--- config.mk ---
export PLATFORM = ihp-sg13g2
export DESIGN_NAME = input_port
export DESIGN_NICKNAME = d
export VERILOG_FILES = /design/src/rtl/input_port_pkg.sv /design/src/rtl/input_port_sync_2ff.sv /design/src/rtl/input_port.sv
export SDC_FILE = /design/constraint.sdc
export NUM_CORES = 1
export LEC_CHECK = 0
export BUFFER_PORTS_ARGS = -buffer_cell sg13g2_buf_2
export CAP_MARGIN = 10
export CORE_MARGIN = 18
export CORE_UTILIZATION = 55
export DETAILED_ROUTE_END_ITERATION = 16
export PLACE_DENSITY = 0.81
export REMOVE_ABC_BUFFERS = 1
export SLEW_MARGIN = 0
export SYNTH_ARGS = -nofsm -noshare
export SYNTH_HDL_FRONTEND = slang
export SYNTH_SLANG_ARGS = --single-unit
export TNS_END_PERCENT = 5
--- constraint.sdc ---
create_clock -name Clk -period 1.37 [get_ports Clk]
set_clock_uncertainty 0.15 [all_clocks]
set_input_delay 0.2055 -clock Clk [delete_from_list [all_inputs] [get_ports Clk]]
set_output_delay 0.2055 -clock Clk [all_outputs]
set_load 0.02 [all_outputs]
--- src/rtl/input_port_pkg.sv ---
// Shared constants for the input port: debounce state encodings and a
// parameter sanity helper used at elaboration time.
package input_port_pkg;

  typedef enum logic [1:0] {
    LOW_STABLE  = 2'b00,
    QUAL_HIGH   = 2'b01,
    HIGH_STABLE = 2'b10,
    QUAL_LOW    = 2'b11
  } deb_state_t;

  // True when a counter of cnt_w bits can hold the terminal count cycles-1.
  function automatic bit cnt_fits(input int cnt_w, input int cycles);
    longint unsigned cap;
    if (cnt_w <= 0 || cnt_w > 62) return (cnt_w > 62);
    cap = longint'(1) << cnt_w;
    return (longint'(cycles) - 1) < longint'(cap);
  endfunction

endpackage

--- src/rtl/input_port_sync_2ff.sv ---
// Two-stage synchronizer for asynchronous pins, cleared by synchronous reset.
module sync_2ff #(
  parameter int Width = 1
) (
  input  logic             Clk,
  input  logic             Reset,
  input  logic [Width-1:0] D,
  output logic [Width-1:0] Q
);

  logic [Width-1:0] q_p0;
  logic [Width-1:0] q_p1;

  // Stage 0 catches the async level, stage 1 lets metastability settle.
  always_ff @(posedge Clk) begin
    if (Reset) begin
      q_p0 <= '0;
      q_p1 <= '0;
    end else begin
      q_p0 <= D;
      q_p1 <= q_p0;
    end
  end

  assign Q = q_p1;

endmodule

--- src/rtl/input_port.sv ---
// CPU-readable input register: synchronizes an external pin bank and a
// bouncing strobe, debounces the strobe, and captures the pins once per
// accepted rising edge with Ready/Overrun handshake flags.
module input_port
  import input_port_pkg::*;
#(
  parameter int DataWidth      = 16,
  parameter int PinWidth       = 8,
  parameter int DebounceCycles = 16,
  parameter int CntWidth       = 8
) (
  input  logic                 Clk,
  input  logic                 Reset,
  input  logic [PinWidth-1:0]  Pins,
  input  logic                 Strobe,
  input  logic                 Rd,
  output logic [DataWidth-1:0] InReg,
  output logic                 Ready,
  output logic                 Overrun
);

  if (PinWidth > DataWidth || PinWidth < 1 || DebounceCycles < 2 ||
      !cnt_fits(CntWidth, DebounceCycles)) begin : g_bad_params
    $error("input_port: invalid parameter combination");
  end

  localparam logic [CntWidth-1:0] CntLast = CntWidth'(DebounceCycles - 1);
  localparam logic [CntWidth-1:0] CntOne  = CntWidth'(1);

  logic [PinWidth-1:0] s_pins;
  logic [0:0]          s_strobe_vec;
  logic                s_strobe;
  deb_state_t          state;
  logic [CntWidth-1:0] cnt;
  logic                capture;

  sync_2ff #(.Width(PinWidth)) u_sync_pins (
    .Clk   (Clk),
    .Reset (Reset),
    .D     (Pins),
    .Q     (s_pins)
  );

  sync_2ff #(.Width(1)) u_sync_strobe (
    .Clk   (Clk),
    .Reset (Reset),
    .D     (Strobe),
    .Q     (s_strobe_vec)
  );

  assign s_strobe = s_strobe_vec[0];

  // A capture fires on the edge that accepts the final high sample, so the
  // register update below lands on that same edge.
  assign capture = (state == QUAL_HIGH) && s_strobe && (cnt == CntLast);

  // Debounce FSM: a level change is accepted only after DebounceCycles
  // consecutive synchronized samples; any reversal restarts qualification.
  always_ff @(posedge Clk) begin
    if (Reset) begin
      state <= LOW_STABLE;
      cnt   <= '0;
    end else begin
      unique case (state)
        LOW_STABLE: begin
          if (s_strobe) begin
            state <= QUAL_HIGH;
            cnt   <= CntOne;
          end else begin
            cnt   <= '0;
          end
        end
        QUAL_HIGH: begin
          if (!s_strobe) begin
            state <= LOW_STABLE;
            cnt   <= '0;
          end else if (cnt == CntLast) begin
            state <= HIGH_STABLE;
            cnt   <= '0;
          end else begin
            cnt   <= cnt + CntOne;
          end
        end
        HIGH_STABLE: begin
          if (!s_strobe) begin
            state <= QUAL_LOW;
            cnt   <= CntOne;
          end
        end
        QUAL_LOW: begin
          if (s_strobe) begin
            state <= HIGH_STABLE;
            cnt   <= '0;
          end else if (cnt == CntLast) begin
            state <= LOW_STABLE;
            cnt   <= '0;
          end else begin
            cnt   <= cnt + CntOne;
          end
        end
        default: begin
          state <= LOW_STABLE;
          cnt   <= '0;
        end
      endcase
    end
  end

  // Input register and handshake: a capture while unread data is pending
  // is dropped and flagged, unless the CPU reads on that same edge.
  always_ff @(posedge Clk) begin
    if (Reset) begin
      InReg   <= '0;
      Ready   <= 1'b0;
      Overrun <= 1'b0;
    end else if (capture) begin
      if (!Ready || Rd) begin
        InReg   <= DataWidth'(s_pins);
        Ready   <= 1'b1;
        Overrun <= 1'b0;
      end else begin
        Overrun <= 1'b1;
      end
    end else if (Rd && Ready) begin
      Ready   <= 1'b0;
      Overrun <= 1'b0;
    end
  end

endmodule

==> out/metrics.yaml, run 1 <==
busiest_layer: "Metal2"
rsz0062_at_grt: "false"
htreeDepth: 3
clockPowerShare_pct: 22.6
row_count: 19
worst_slack_ns: 0.0813
drtPass1Iterations: 4
cts_tree: "built"
syn_area_um2: 3070
yosys.area.top_type_share_pct: 60.7
place_congestion: 0.503
chipWidth_um: 111
core_region_area_um2: 5340
synth_cell_types: 27
synth_common_cells: "dfrbpq_1, nor2b_1, a21oi_1"
yosysMostFrequentCell: "dfrbpq_1"
final_hold_viol_count: 0
viasPerCell: 5.13
layout-drive-gt1-share_pct: 14.0
grt_pass1_wl_um: 7880
use_metal3_pct: 8.19
yosys_warnings: 1
grt-ovfl-total: 0
yosys_most_used_dff: "dfrbpq_1"
final_antenna_net_count: 0
p_leak_uw: 0.115
wl_per_cell_um: 19.0
grt_max_degree: 9
yosys-top-cells-area: "dfrbpq_1, nor2b_1, a21oi_1"
worstSetupStartpointType: "flip-flop"
synth.largest_area_cell: "dfrbpq_1"
cts_sinks: 38
cts_setup_buffers: 0
n_tap_cell: 0
hpwl_um: 3580
dieArea_um2: 12200
antenna_found_initial: 0
critical_path.endpoint_type: "flip-flop"
ys_seq_elements: 38
timing.hold.ws_ns: 0.0150
cts.clk_slew.worst_paths_ns: 0.04
grt_use_metal2_pct: 15.8
setup_viol: 0
internal_power_uw: 1810
cpPeakStageDelay_ns: 0.24
drv_fanout: 0
pin_count: 30
clock_latency_ns: 0.21
maxCapViolCount: 0
p_sw_share_pct: 13.1
setup.worst_path.class: "flip-flop to flip-flop"
worst_pin_slew_ns: 0.329
hold_path_class: "input port to flip-flop"
grt_pass1_vias: 1352
syn_to_final_growth_pct: 24.3
dp_slack_ns: 0.0814
vias: 1247
portBuffers: 21
drt-initial-drc-count: 72
cts_buffers: 9
switchingPower_uw: 273
nNetsFinal: 255
slew_headroom_pct: 86.9
use_metal4_pct: 0.197
fin_crit_ns: 1.29
finalPower_uw: 2080
clockBufferDepth: 2
power_frac_seq_pct: 73.4
pwr-share-comb_pct: 4.0
slew_viol_final: 0
cp.required_ns: 1.30
synthCells: 160
crit_fanout: 6
diodes: 0
nFillCells: 242
die_h_um: 111
fin_crit_sh_pct: 94.1
initial_core_util_pct: 57.4
finish.utilization_pct: 71.3
peakVddDrop_mv: 3.63
path_cells: "and4_1, and4_1, buf_2, nand3_1, a21oi_1"
cp.arrival_ns: 1.22
status: "finished, final reports clean"
root_buffer: "buf_4"
fmax_mhz: 776
synth-seq-area-share_pct: 60.7
cp_common_cell: "and4_1"
powerDensity_nw_per_um2: 546
wl_um: 4620
grtUsageTotal_pct: 5.78
setup_tns_ns: 0
syn_avg_cell_area_um2: 19.2
route.detailed.drc: 0
slowest_stage: "and4_1"
stage by stage:
step	instance area [µm²]	instances
global route	3810	243
floorplan	3220	187
finish	3810	243
CTS	3810	243
global placement	3520	223
detailed placement	3520	223
critical path, delay by kind of cell (launching register included):
kind	cells	cell delay [ns]
simple gates	3	0.54
flops	1	0.23
buf+inv	1	0.13
compound gates	1	0.10
repair_timing:
action | 4_1_cts | 5_1_grt
setup endpoints to repair | 0 | 6
hold buffers | 9 | 0
endpoints found under the hold margin | 9 | 0
resized for setup | 0 | 2
cell type report:
cell class	instances	area, µm²	area share (%)
Clock buffer	9	131	3.43
Clock inverter	2	10.9	0.286
Tie cell	46	334	8.76
Sequential cell	38	1860	48.9
Timing Repair Buffer	45	450	11.8
Inverter	1	5.44	0.143
Multi-Input combinational cell	102	1020	26.7
power by group through the flow:
stage                     Sequential (µW)  Combinational (µW)  Clock [µW]
after global placement               1540                61.6           0
after detailed placement             1540                63.8           0
after CTS                            1530                79.1         490
after floorplan                      1550                35.4           0
final                                1530                83.2         469
after global routing                 1530                92.6         532
layout by cell type (no fill, tap or decap):
cell type,count
o21ai_1,10
a221oi_1,2
mux2_1,2
buf_2,23
nand2_2,1
and2_1,4
nor2b_1,21
nand3_1,10
nand2_1,8
tiehi,38
nand3b_1,4
dlygate4sd3_1,9
inv_1,3
dfrbpq_1,38
and3_1,1
nor3_2,1
nor3_1,3
nand2b_1,2
buf_4,9
a21oi_1,13
buf_1,13
tielo,8
nor2_1,6
and4_1,4
xor2_1,2
xnor2_1,4
nand4_1,4
flip-flops by register name, summed over array words and instances, names as in the netlist:
| register | count |
|---|---|
| InReg | 8 |
| cnt | 8 |
| u_sync_pins.Q | 8 |
| u_sync_pins.q_p0 | 8 |
| state | 2 |
| Overrun | 1 |
| Ready | 1 |
| u_sync_strobe.Q | 1 |
| u_sync_strobe.q_p0 | 1 |
kinds of logic after synthesis:
group	after synthesis	synth area share (%)
AOI/OAI and AO/OA	25	7.75
xor gates and xnor gates	6	2.84
buffers and inverters	18	5.62
DFF	38	60.7
muxes	2	1.18
other	2	0.473
and+or+nand+nor	69	21.4
path summary, 6_finish.rpt:
path / startpoint / to / slack (ns) / cells after the start
worst min register to register: u_sync_pins.q_p0[6] / u_sync_pins.Q[6] / 0.11 / 1
worst min-delay path: Rd / Overrun / 0.02 / 2
worst max register to register: cnt[2] / InReg[5] / 0.08 / 5
worst max-delay path: cnt[2] / InReg[5] / 0.08 / 5
layer usage:
metal / routed length (µm) / share of wire, %
Metal5: 0 / 0
Metal4: 144 / 3.1
Metal3: 1880 / 41
Metal2: 2600 / 56
Power figures use the tool's default switching activity.
==> inputs of run 2 (changes only) <==
ABC_AREA = 1   (was not set)
REMOVE_ABC_BUFFERS = not set   (was 1)
==> out/metrics.yaml, run 2 <==
status: "finished, final reports clean"  # unchanged
portBuffers: 21  # unchanged
yosys-top-cells-area: "dfrbpq_1, nand2_1, nor2_1"  # was dfrbpq_1, nor2b_1, a21oi_1
die_h_um: 110  # was 111 µm
timing.hold.ws_ns: 0.0676  # was 0.0150 ns
yosys_warnings: 1  # unchanged
wirelength_metal2_um: 1970  # was 2600 µm
multi_input_area_um2: 900  # was 1020 µm²
setup_tns_ns: 0  # unchanged
cts_sinks: 38  # unchanged
vias: 1188  # was 1,247
syn_area_um2: 3050  # was 3070 µm²
cp.required_ns: 1.32  # was 1.30 ns
synth_compound_area_share_pct: 2.79  # was 7.75%
cts_buffers: 9  # unchanged
layout_common_cells: "dfrbpq_1, tiehi, nand2_1"  # was dfrbpq_1, tiehi, buf_2
fmax_mhz: 811  # was 776 MHz
pin_count: 30  # unchanged
grt_max_degree: 9  # unchanged
reg2reg_from: "u_sync_strobe.Q"  # was cnt[2]
peakVddDrop_mv: 4.82  # was 3.63 mV
place_congestion: 0.488  # was 0.503
wl_metal4_um: 71  # was 144 µm
slew_viol_final: 0  # unchanged
p_leak_uw: 0.118  # was 0.115 µW
ys_seq_elements: 38  # unchanged
n_tap_cell: 0  # unchanged
layout-drive-gt1-share_pct: 14.5  # was 14.0%
worstSetupStartpointType: "flip-flop"  # unchanged
initial_core_util_pct: 57.5  # was 57.4%
synth_common_cells: "dfrbpq_1, nand2_1, nor2_1"  # was dfrbpq_1, nor2b_1, a21oi_1
yosys.area.top_type_share_pct: 61.0  # was 60.7%
cts_tree: "built"  # unchanged
antenna_found_initial: 0  # unchanged
setup.worst_path.class: "flip-flop to flip-flop"  # unchanged
synthCells: 180  # was 160
worst_slack_ns: 0.137  # was 0.0813 ns
diodes: 0  # unchanged
power_frac_seq_pct: 73.5  # was 73.4%
synth-simple-area-share_pct: 25.2  # was 21.4%
p_sw_share_pct: 13.1  # about the same
seqCellArea_um2: 1860  # unchanged
rsz0062_at_grt: "false"  # unchanged
powerDensity_nw_per_um2: 549  # was 546 nW/µm²
chipWidth_um: 110  # was 111 µm
clockPowerShare_pct: 22.8  # was 22.6%
drtPass1Iterations: 4  # unchanged
cp_common_cell: "nand2_1"  # was and4_1
grt_pass1_wl_um: 6860  # was 7880 µm
hold_path_class: "input port to flip-flop"  # unchanged
crit_fanout: 6  # unchanged
synth.largest_area_cell: "dfrbpq_1"  # unchanged
wl_um: 3980  # was 4620 µm
nFillCells: 235  # was 242
path_buf_inv: 3  # was 1
synth_comb_area_leader: "simple AND/OR/NAND/NOR gates"  # unchanged
root_buffer: "buf_4"  # unchanged
slowest_stage: "dfrbpq_1"  # was and4_1
final_hold_viol_count: 0  # unchanged
synth-xor-area-share_pct: 1.43  # was 2.84%
crit_family: "simple AND/OR/NAND/NOR gates"  # unchanged
syn_avg_cell_area_um2: 16.9  # was 19.2 µm²
synth_cell_types: 23  # was 27
dp_slack_ns: 0.0570  # was 0.0814 ns
drt-initial-drc-count: 50  # was 72
htreeDepth: 3  # unchanged
nNetsFinal: 274  # was 255
route.detailed.drc: 0  # unchanged
grt-ovfl-total: 0  # unchanged
syn_to_final_growth_pct: 24.1  # was 24.3%
viasPerCell: 4.53  # was 5.13
grt_pass1_vias: 1247  # was 1,352
cp-startpoint: "u_sync_strobe.Q"  # was cnt[2]
wl_per_cell_um: 15.2  # was 19.0 µm
row_count: 19  # unchanged
switchingPower_uw: 273  # about the same
fin_crit_ns: 1.23  # was 1.29 ns
slew_headroom_pct: 93.7  # was 86.9%
dieArea_um2: 12200  # about the same
worst_pin_slew_ns: 0.158  # was 0.329 ns
path_cells: "inv_1, nor3_1, nand4_1, buf_4, buf_1, nand2_1, nand2_1, nor2_1"  # was and4_1, and4_1, buf_2, nand3_1, a21oi_1
hp-start: "Rd"  # unchanged
synth-seq-area-share_pct: 61.0  # was 60.7%
cpPeakStageDelay_ns: 0.23  # was 0.24 ns
synth_mux_area_share_pct: 0  # was 1.18%
fin_crit_sh_pct: 90.0  # was 94.1%
hpwl_um: 3090  # was 3580 µm
clock_latency_ns: 0.22  # was 0.21 ns
internal_power_uw: 1810  # about the same
critical_path.endpoint_type: "flip-flop"  # unchanged
grtUsageTotal_pct: 5.23  # was 5.78%
yosysMostFrequentCell: "dfrbpq_1"  # unchanged
maxCapViolCount: 0  # unchanged
setup_viol: 0  # unchanged
cp.arrival_ns: 1.18  # was 1.22 ns
drv_fanout: 0  # unchanged
pwr-share-comb_pct: 3.7  # was 4.0%
yosys_most_used_dff: "dfrbpq_1"  # unchanged
metal3_length_um: 1940  # was 1880 µm
cts.clk_slew.worst_paths_ns: 0.04  # about the same
final_antenna_net_count: 0  # unchanged
clockBufferDepth: 2  # unchanged
core_region_area_um2: 5310  # was 5340 µm²
## run 2: changes by cell type in the layout (fill, tap and decap cells not counted), sizes merged, moves of 5 or more
cell	delta
nand3	-8
buf	-5
o21ai	-8
nor3	+5
a21oi	-8
inv	+20
nand2	+22
nor2	+22
## run 2: cells by family after synthesis
kind of cell / Yosys count
AO/OA/AOI/OAI: 9
XOR/XNOR: 3
buffers and inverters: 35
flip-flops: 38
other: 2
AND/OR/NAND/NOR: 93
## run 2: cell type report
type / instances / area share [%]
Clock buffer: 9 / 3.45
Timing Repair Buffer: 41 / 11.5
Multi-Input combinational cell: 105 / 23.8
Sequential cell: 38 / 49.2
Clock inverter: 2 / 0.288
Inverter: 21 / 3.02
Tie cell: 46 / 8.82
## run 2: worst paths after layout
path	slack, ns	end	cells past startpoint
worst max-delay path	0.14	InReg[6]	8
worst min-delay path	0.07	Ready	3
worst max register to register	0.14	InReg[6]	8
worst min register to register	0.11	u_sync_strobe.Q	1
## run 2: repair_timing
action                                  4_1_cts  5_1_grt
setup buffers                                 0        1
gates resized for setup                       0        1
endpoints found under the setup margin        0        8
hold buffers                                 10        0
hold endpoints to repair                     10        0
## run 2: stage by stage
stage / util (%) / std cells / instance area (µm²) / total power [µW]
final: 71.3 / 262 / 3780 / 2080
after global routing: 71.3 / 262 / 3780 / 2160
after CTS: 71.0 / 261 / 3770 / 2100
after detailed placement: 65.2 / 240 / 3460 / 1600
after global placement: 65.2 / 240 / 3460 / 1600
after floorplan: - / 224 / 3370 / 1590
## run 2: power by group through the flow
| stage | Sequential, µW | Combinational, µW | Clock (µW) |
|---|---|---|---|
| final | 1530 | 77.0 | 474 |
| after global routing | 1530 | 86.3 | 542 |
| after CTS | 1530 | 74.1 | 497 |
| after detailed placement | 1550 | 57.1 | 0 |
| after global placement | 1540 | 56.7 | 0 |
| after floorplan | 1540 | 49.7 | 0 |
## run 2: per-layer routing
| layer | GRT usage [%] | vias up | part of all wire (%) |
|---|---|---|---|
| Metal1 | - | 690 | - |
| Metal3 | 8.99 | 21 | 49 |
| Metal4 | 0 | 0 | 1.8 |
| Metal5 | 0 | - | 0 |
| Metal2 | 12.4 | 477 | 49 |
## run 2: tightest hold or removal path: stages
cell and delay (ns):
buf_2 0.06, nand2b_1 0.08, a21oi_1 0.06
==> inputs of run 3 (changes only) <==
RECOVER_POWER = 100   (was not set)
==> out/metrics.yaml, run 3 (synthesis gave the netlist of run 2 again) <==
htreeDepth: 3  # unchanged
final_antenna_net_count: 0  # unchanged
final_hold_viol_count: 0  # unchanged
crit_fanout: 6  # unchanged
pwr-share-comb_pct: 3.7  # about the same
route.detailed.drc: 0  # unchanged
viasPerCell: 4.55  # was 4.53
cts_sinks: 38  # unchanged
slowest_stage: "dfrbpq_1"  # unchanged
clock_latency_ns: 0.22  # about the same
root_buffer: "buf_4"  # unchanged
powerDensity_nw_per_um2: 553  # was 549 nW/µm²
chipWidth_um: 110  # unchanged
nNetsFinal: 274  # unchanged
peakVddDrop_mv: 4.83  # was 4.82 mV
antenna_found_initial: 0  # unchanged
fmax_mhz: 812  # was 811 MHz
timing.hold.ws_ns: 0.0687  # was 0.0676 ns
rsz0062_at_grt: "false"  # unchanged
power_frac_seq_pct: 73.5  # about the same
nFillCells: 243  # was 235
setup_viol: 0  # unchanged
cp.arrival_ns: 1.18  # about the same
cts_tree: "built"  # unchanged
cp.required_ns: 1.32  # about the same
crit_family: "simple AND/OR/NAND/NOR gates"  # unchanged
diodes: 0  # unchanged
worst_pin_slew_ns: 0.159  # was 0.158 ns
grt_max_degree: 9  # unchanged
row_count: 19  # unchanged
fin_crit_ns: 1.23  # about the same
worstHoldPathCells: 3  # unchanged
reg2reg_depth: 8  # unchanged
switchingPower_uw: 275  # was 273 µW
min_to: "Ready"  # unchanged
regToRegSetupSlack_ns: 0.14  # about the same
hp-start: "Rd"  # unchanged
clockBufferDepth: 2  # unchanged
grt-ovfl-total: 0  # unchanged
r2r_end: "InReg[7]"  # was InReg[6]
cpPeakStageDelay_ns: 0.23  # about the same
drtPass1Iterations: 4  # unchanged
core_region_area_um2: 5310  # unchanged
drv_fanout: 0  # unchanged
n_tap_cell: 0  # unchanged
initial_core_util_pct: 57.5  # unchanged
worstSetupStartpointType: "flip-flop"  # unchanged
setup.worst_path.class: "flip-flop to flip-flop"  # unchanged
slew_headroom_pct: 93.7  # about the same
layout_common_cells: "dfrbpq_1, tiehi, nand2_1"  # unchanged
grt_pass1_vias: 1247  # unchanged
clockPowerShare_pct: 22.9  # was 22.8%
cts_buffers: 9  # unchanged
path_buf_inv: 3  # unchanged
syn_to_final_growth_pct: 23.3  # was 24.1%
vias: 1193  # was 1,188
hold_path_class: "input port to flip-flop"  # unchanged
internal_power_uw: 1810  # about the same
p_leak_uw: 0.118  # about the same
wl_per_cell_um: 15.2  # about the same
maxCapViolCount: 0  # unchanged
place_congestion: 0.488  # unchanged
status: "finished, final reports clean"  # unchanged
wl_um: 3970  # was 3980 µm
slew_viol_final: 0  # unchanged
pin_count: 30  # unchanged
cts.clk_slew.worst_paths_ns: 0.04  # about the same
hpwl_um: 3090  # unchanged
critical_path.endpoint_type: "flip-flop"  # unchanged
dieArea_um2: 12200  # unchanged
setup_tns_ns: 0  # unchanged
finalPower_uw: 2080  # about the same
fin_crit_sh_pct: 89.9  # was 90.0%
grt_pass1_wl_um: 6860  # unchanged
path_cells: "inv_1, nor3_1, nand4_1, buf_4, buf_1, nand2_1, nand2_2, nor2_2"  # was inv_1, nor3_1, nand4_1, buf_4, buf_1, nand2_1, nand2_1, nor2_1
layout-drive-gt1-share_pct: 9.92  # was 14.5%
portBuffers: 21  # unchanged
drt-initial-drc-count: 53  # was 50
die_h_um: 110  # unchanged
p_sw_share_pct: 13.2  # was 13.1%
grtUsageTotal_pct: 5.23  # unchanged
reg2reg_from: "u_sync_strobe.Q"  # unchanged
[run 3: worst register-to-register path, delay by kind of cell (launching register included)]
kind          cells  stage delay [ns]
flops             1             0.23
simple gates      5             0.45
buf+inv           3             0.27
[run 3: power groups by stage]
stage	clock network (µW)	registers [µW]	logic, µW
2_1_floorplan	0	1540	49.7
5_1_grt	542	1530	86.0
4_1_cts	497	1530	74.1
3_3_place_gp	0	1540	56.7
6_report	476	1530	76.7
3_5_place_dp	0	1550	57.1
[run 3: worst max-delay path by stage]
stage,from,end,cells after the start
floorplan,cnt[0],InReg[7],8
global placement,cnt[4],InReg[1],8
detailed placement,cnt[4],InReg[4],8
CTS,cnt[4],InReg[4],8
global route,cnt[1],cnt[6],7
finish,u_sync_strobe.Q,InReg[7],8
[run 3: area by class of cell]
cell class	count	area (µm²)	area share [%]
clock inverter	2	10.9	0.289
tie	46	334	8.88
multi-input combinational	105	896	23.8
timing repair buffer	41	414	11.0
clock buffer	9	131	3.47
inverter	21	114	3.04
sequential	38	1860	49.5
[run 3: routing by layer]
metal   share of wire, %  wire length (µm)  vias up  global-route usage (%)
Metal1                 -                 -      690                       -
Metal2                49              1970      483                    12.4
Metal3                49              1940       20                    8.99
Metal4               1.7                69        0                       0
Metal5                 0                 0        -                       0
[run 3: metrics by stage]
stage	instances	instance area, µm²	setup slack, ns	utilization [%]
floorplan	224	3370	0.266	-
global placement	240	3460	0.107	65.2
detailed placement	240	3460	0.0570	65.2
CTS	261	3770	0.0354	71.0
global route	262	3760	0.0116	70.8
finish	262	3760	0.138	70.8
[run 3: timing repair]
action                                  in CTS  in global routing
endpoints found under the setup margin       0                  8
endpoints found under the hold margin       10                  0
hold buffers                                10                  0
resized for setup                            0                  1
setup buffers                                0                  1
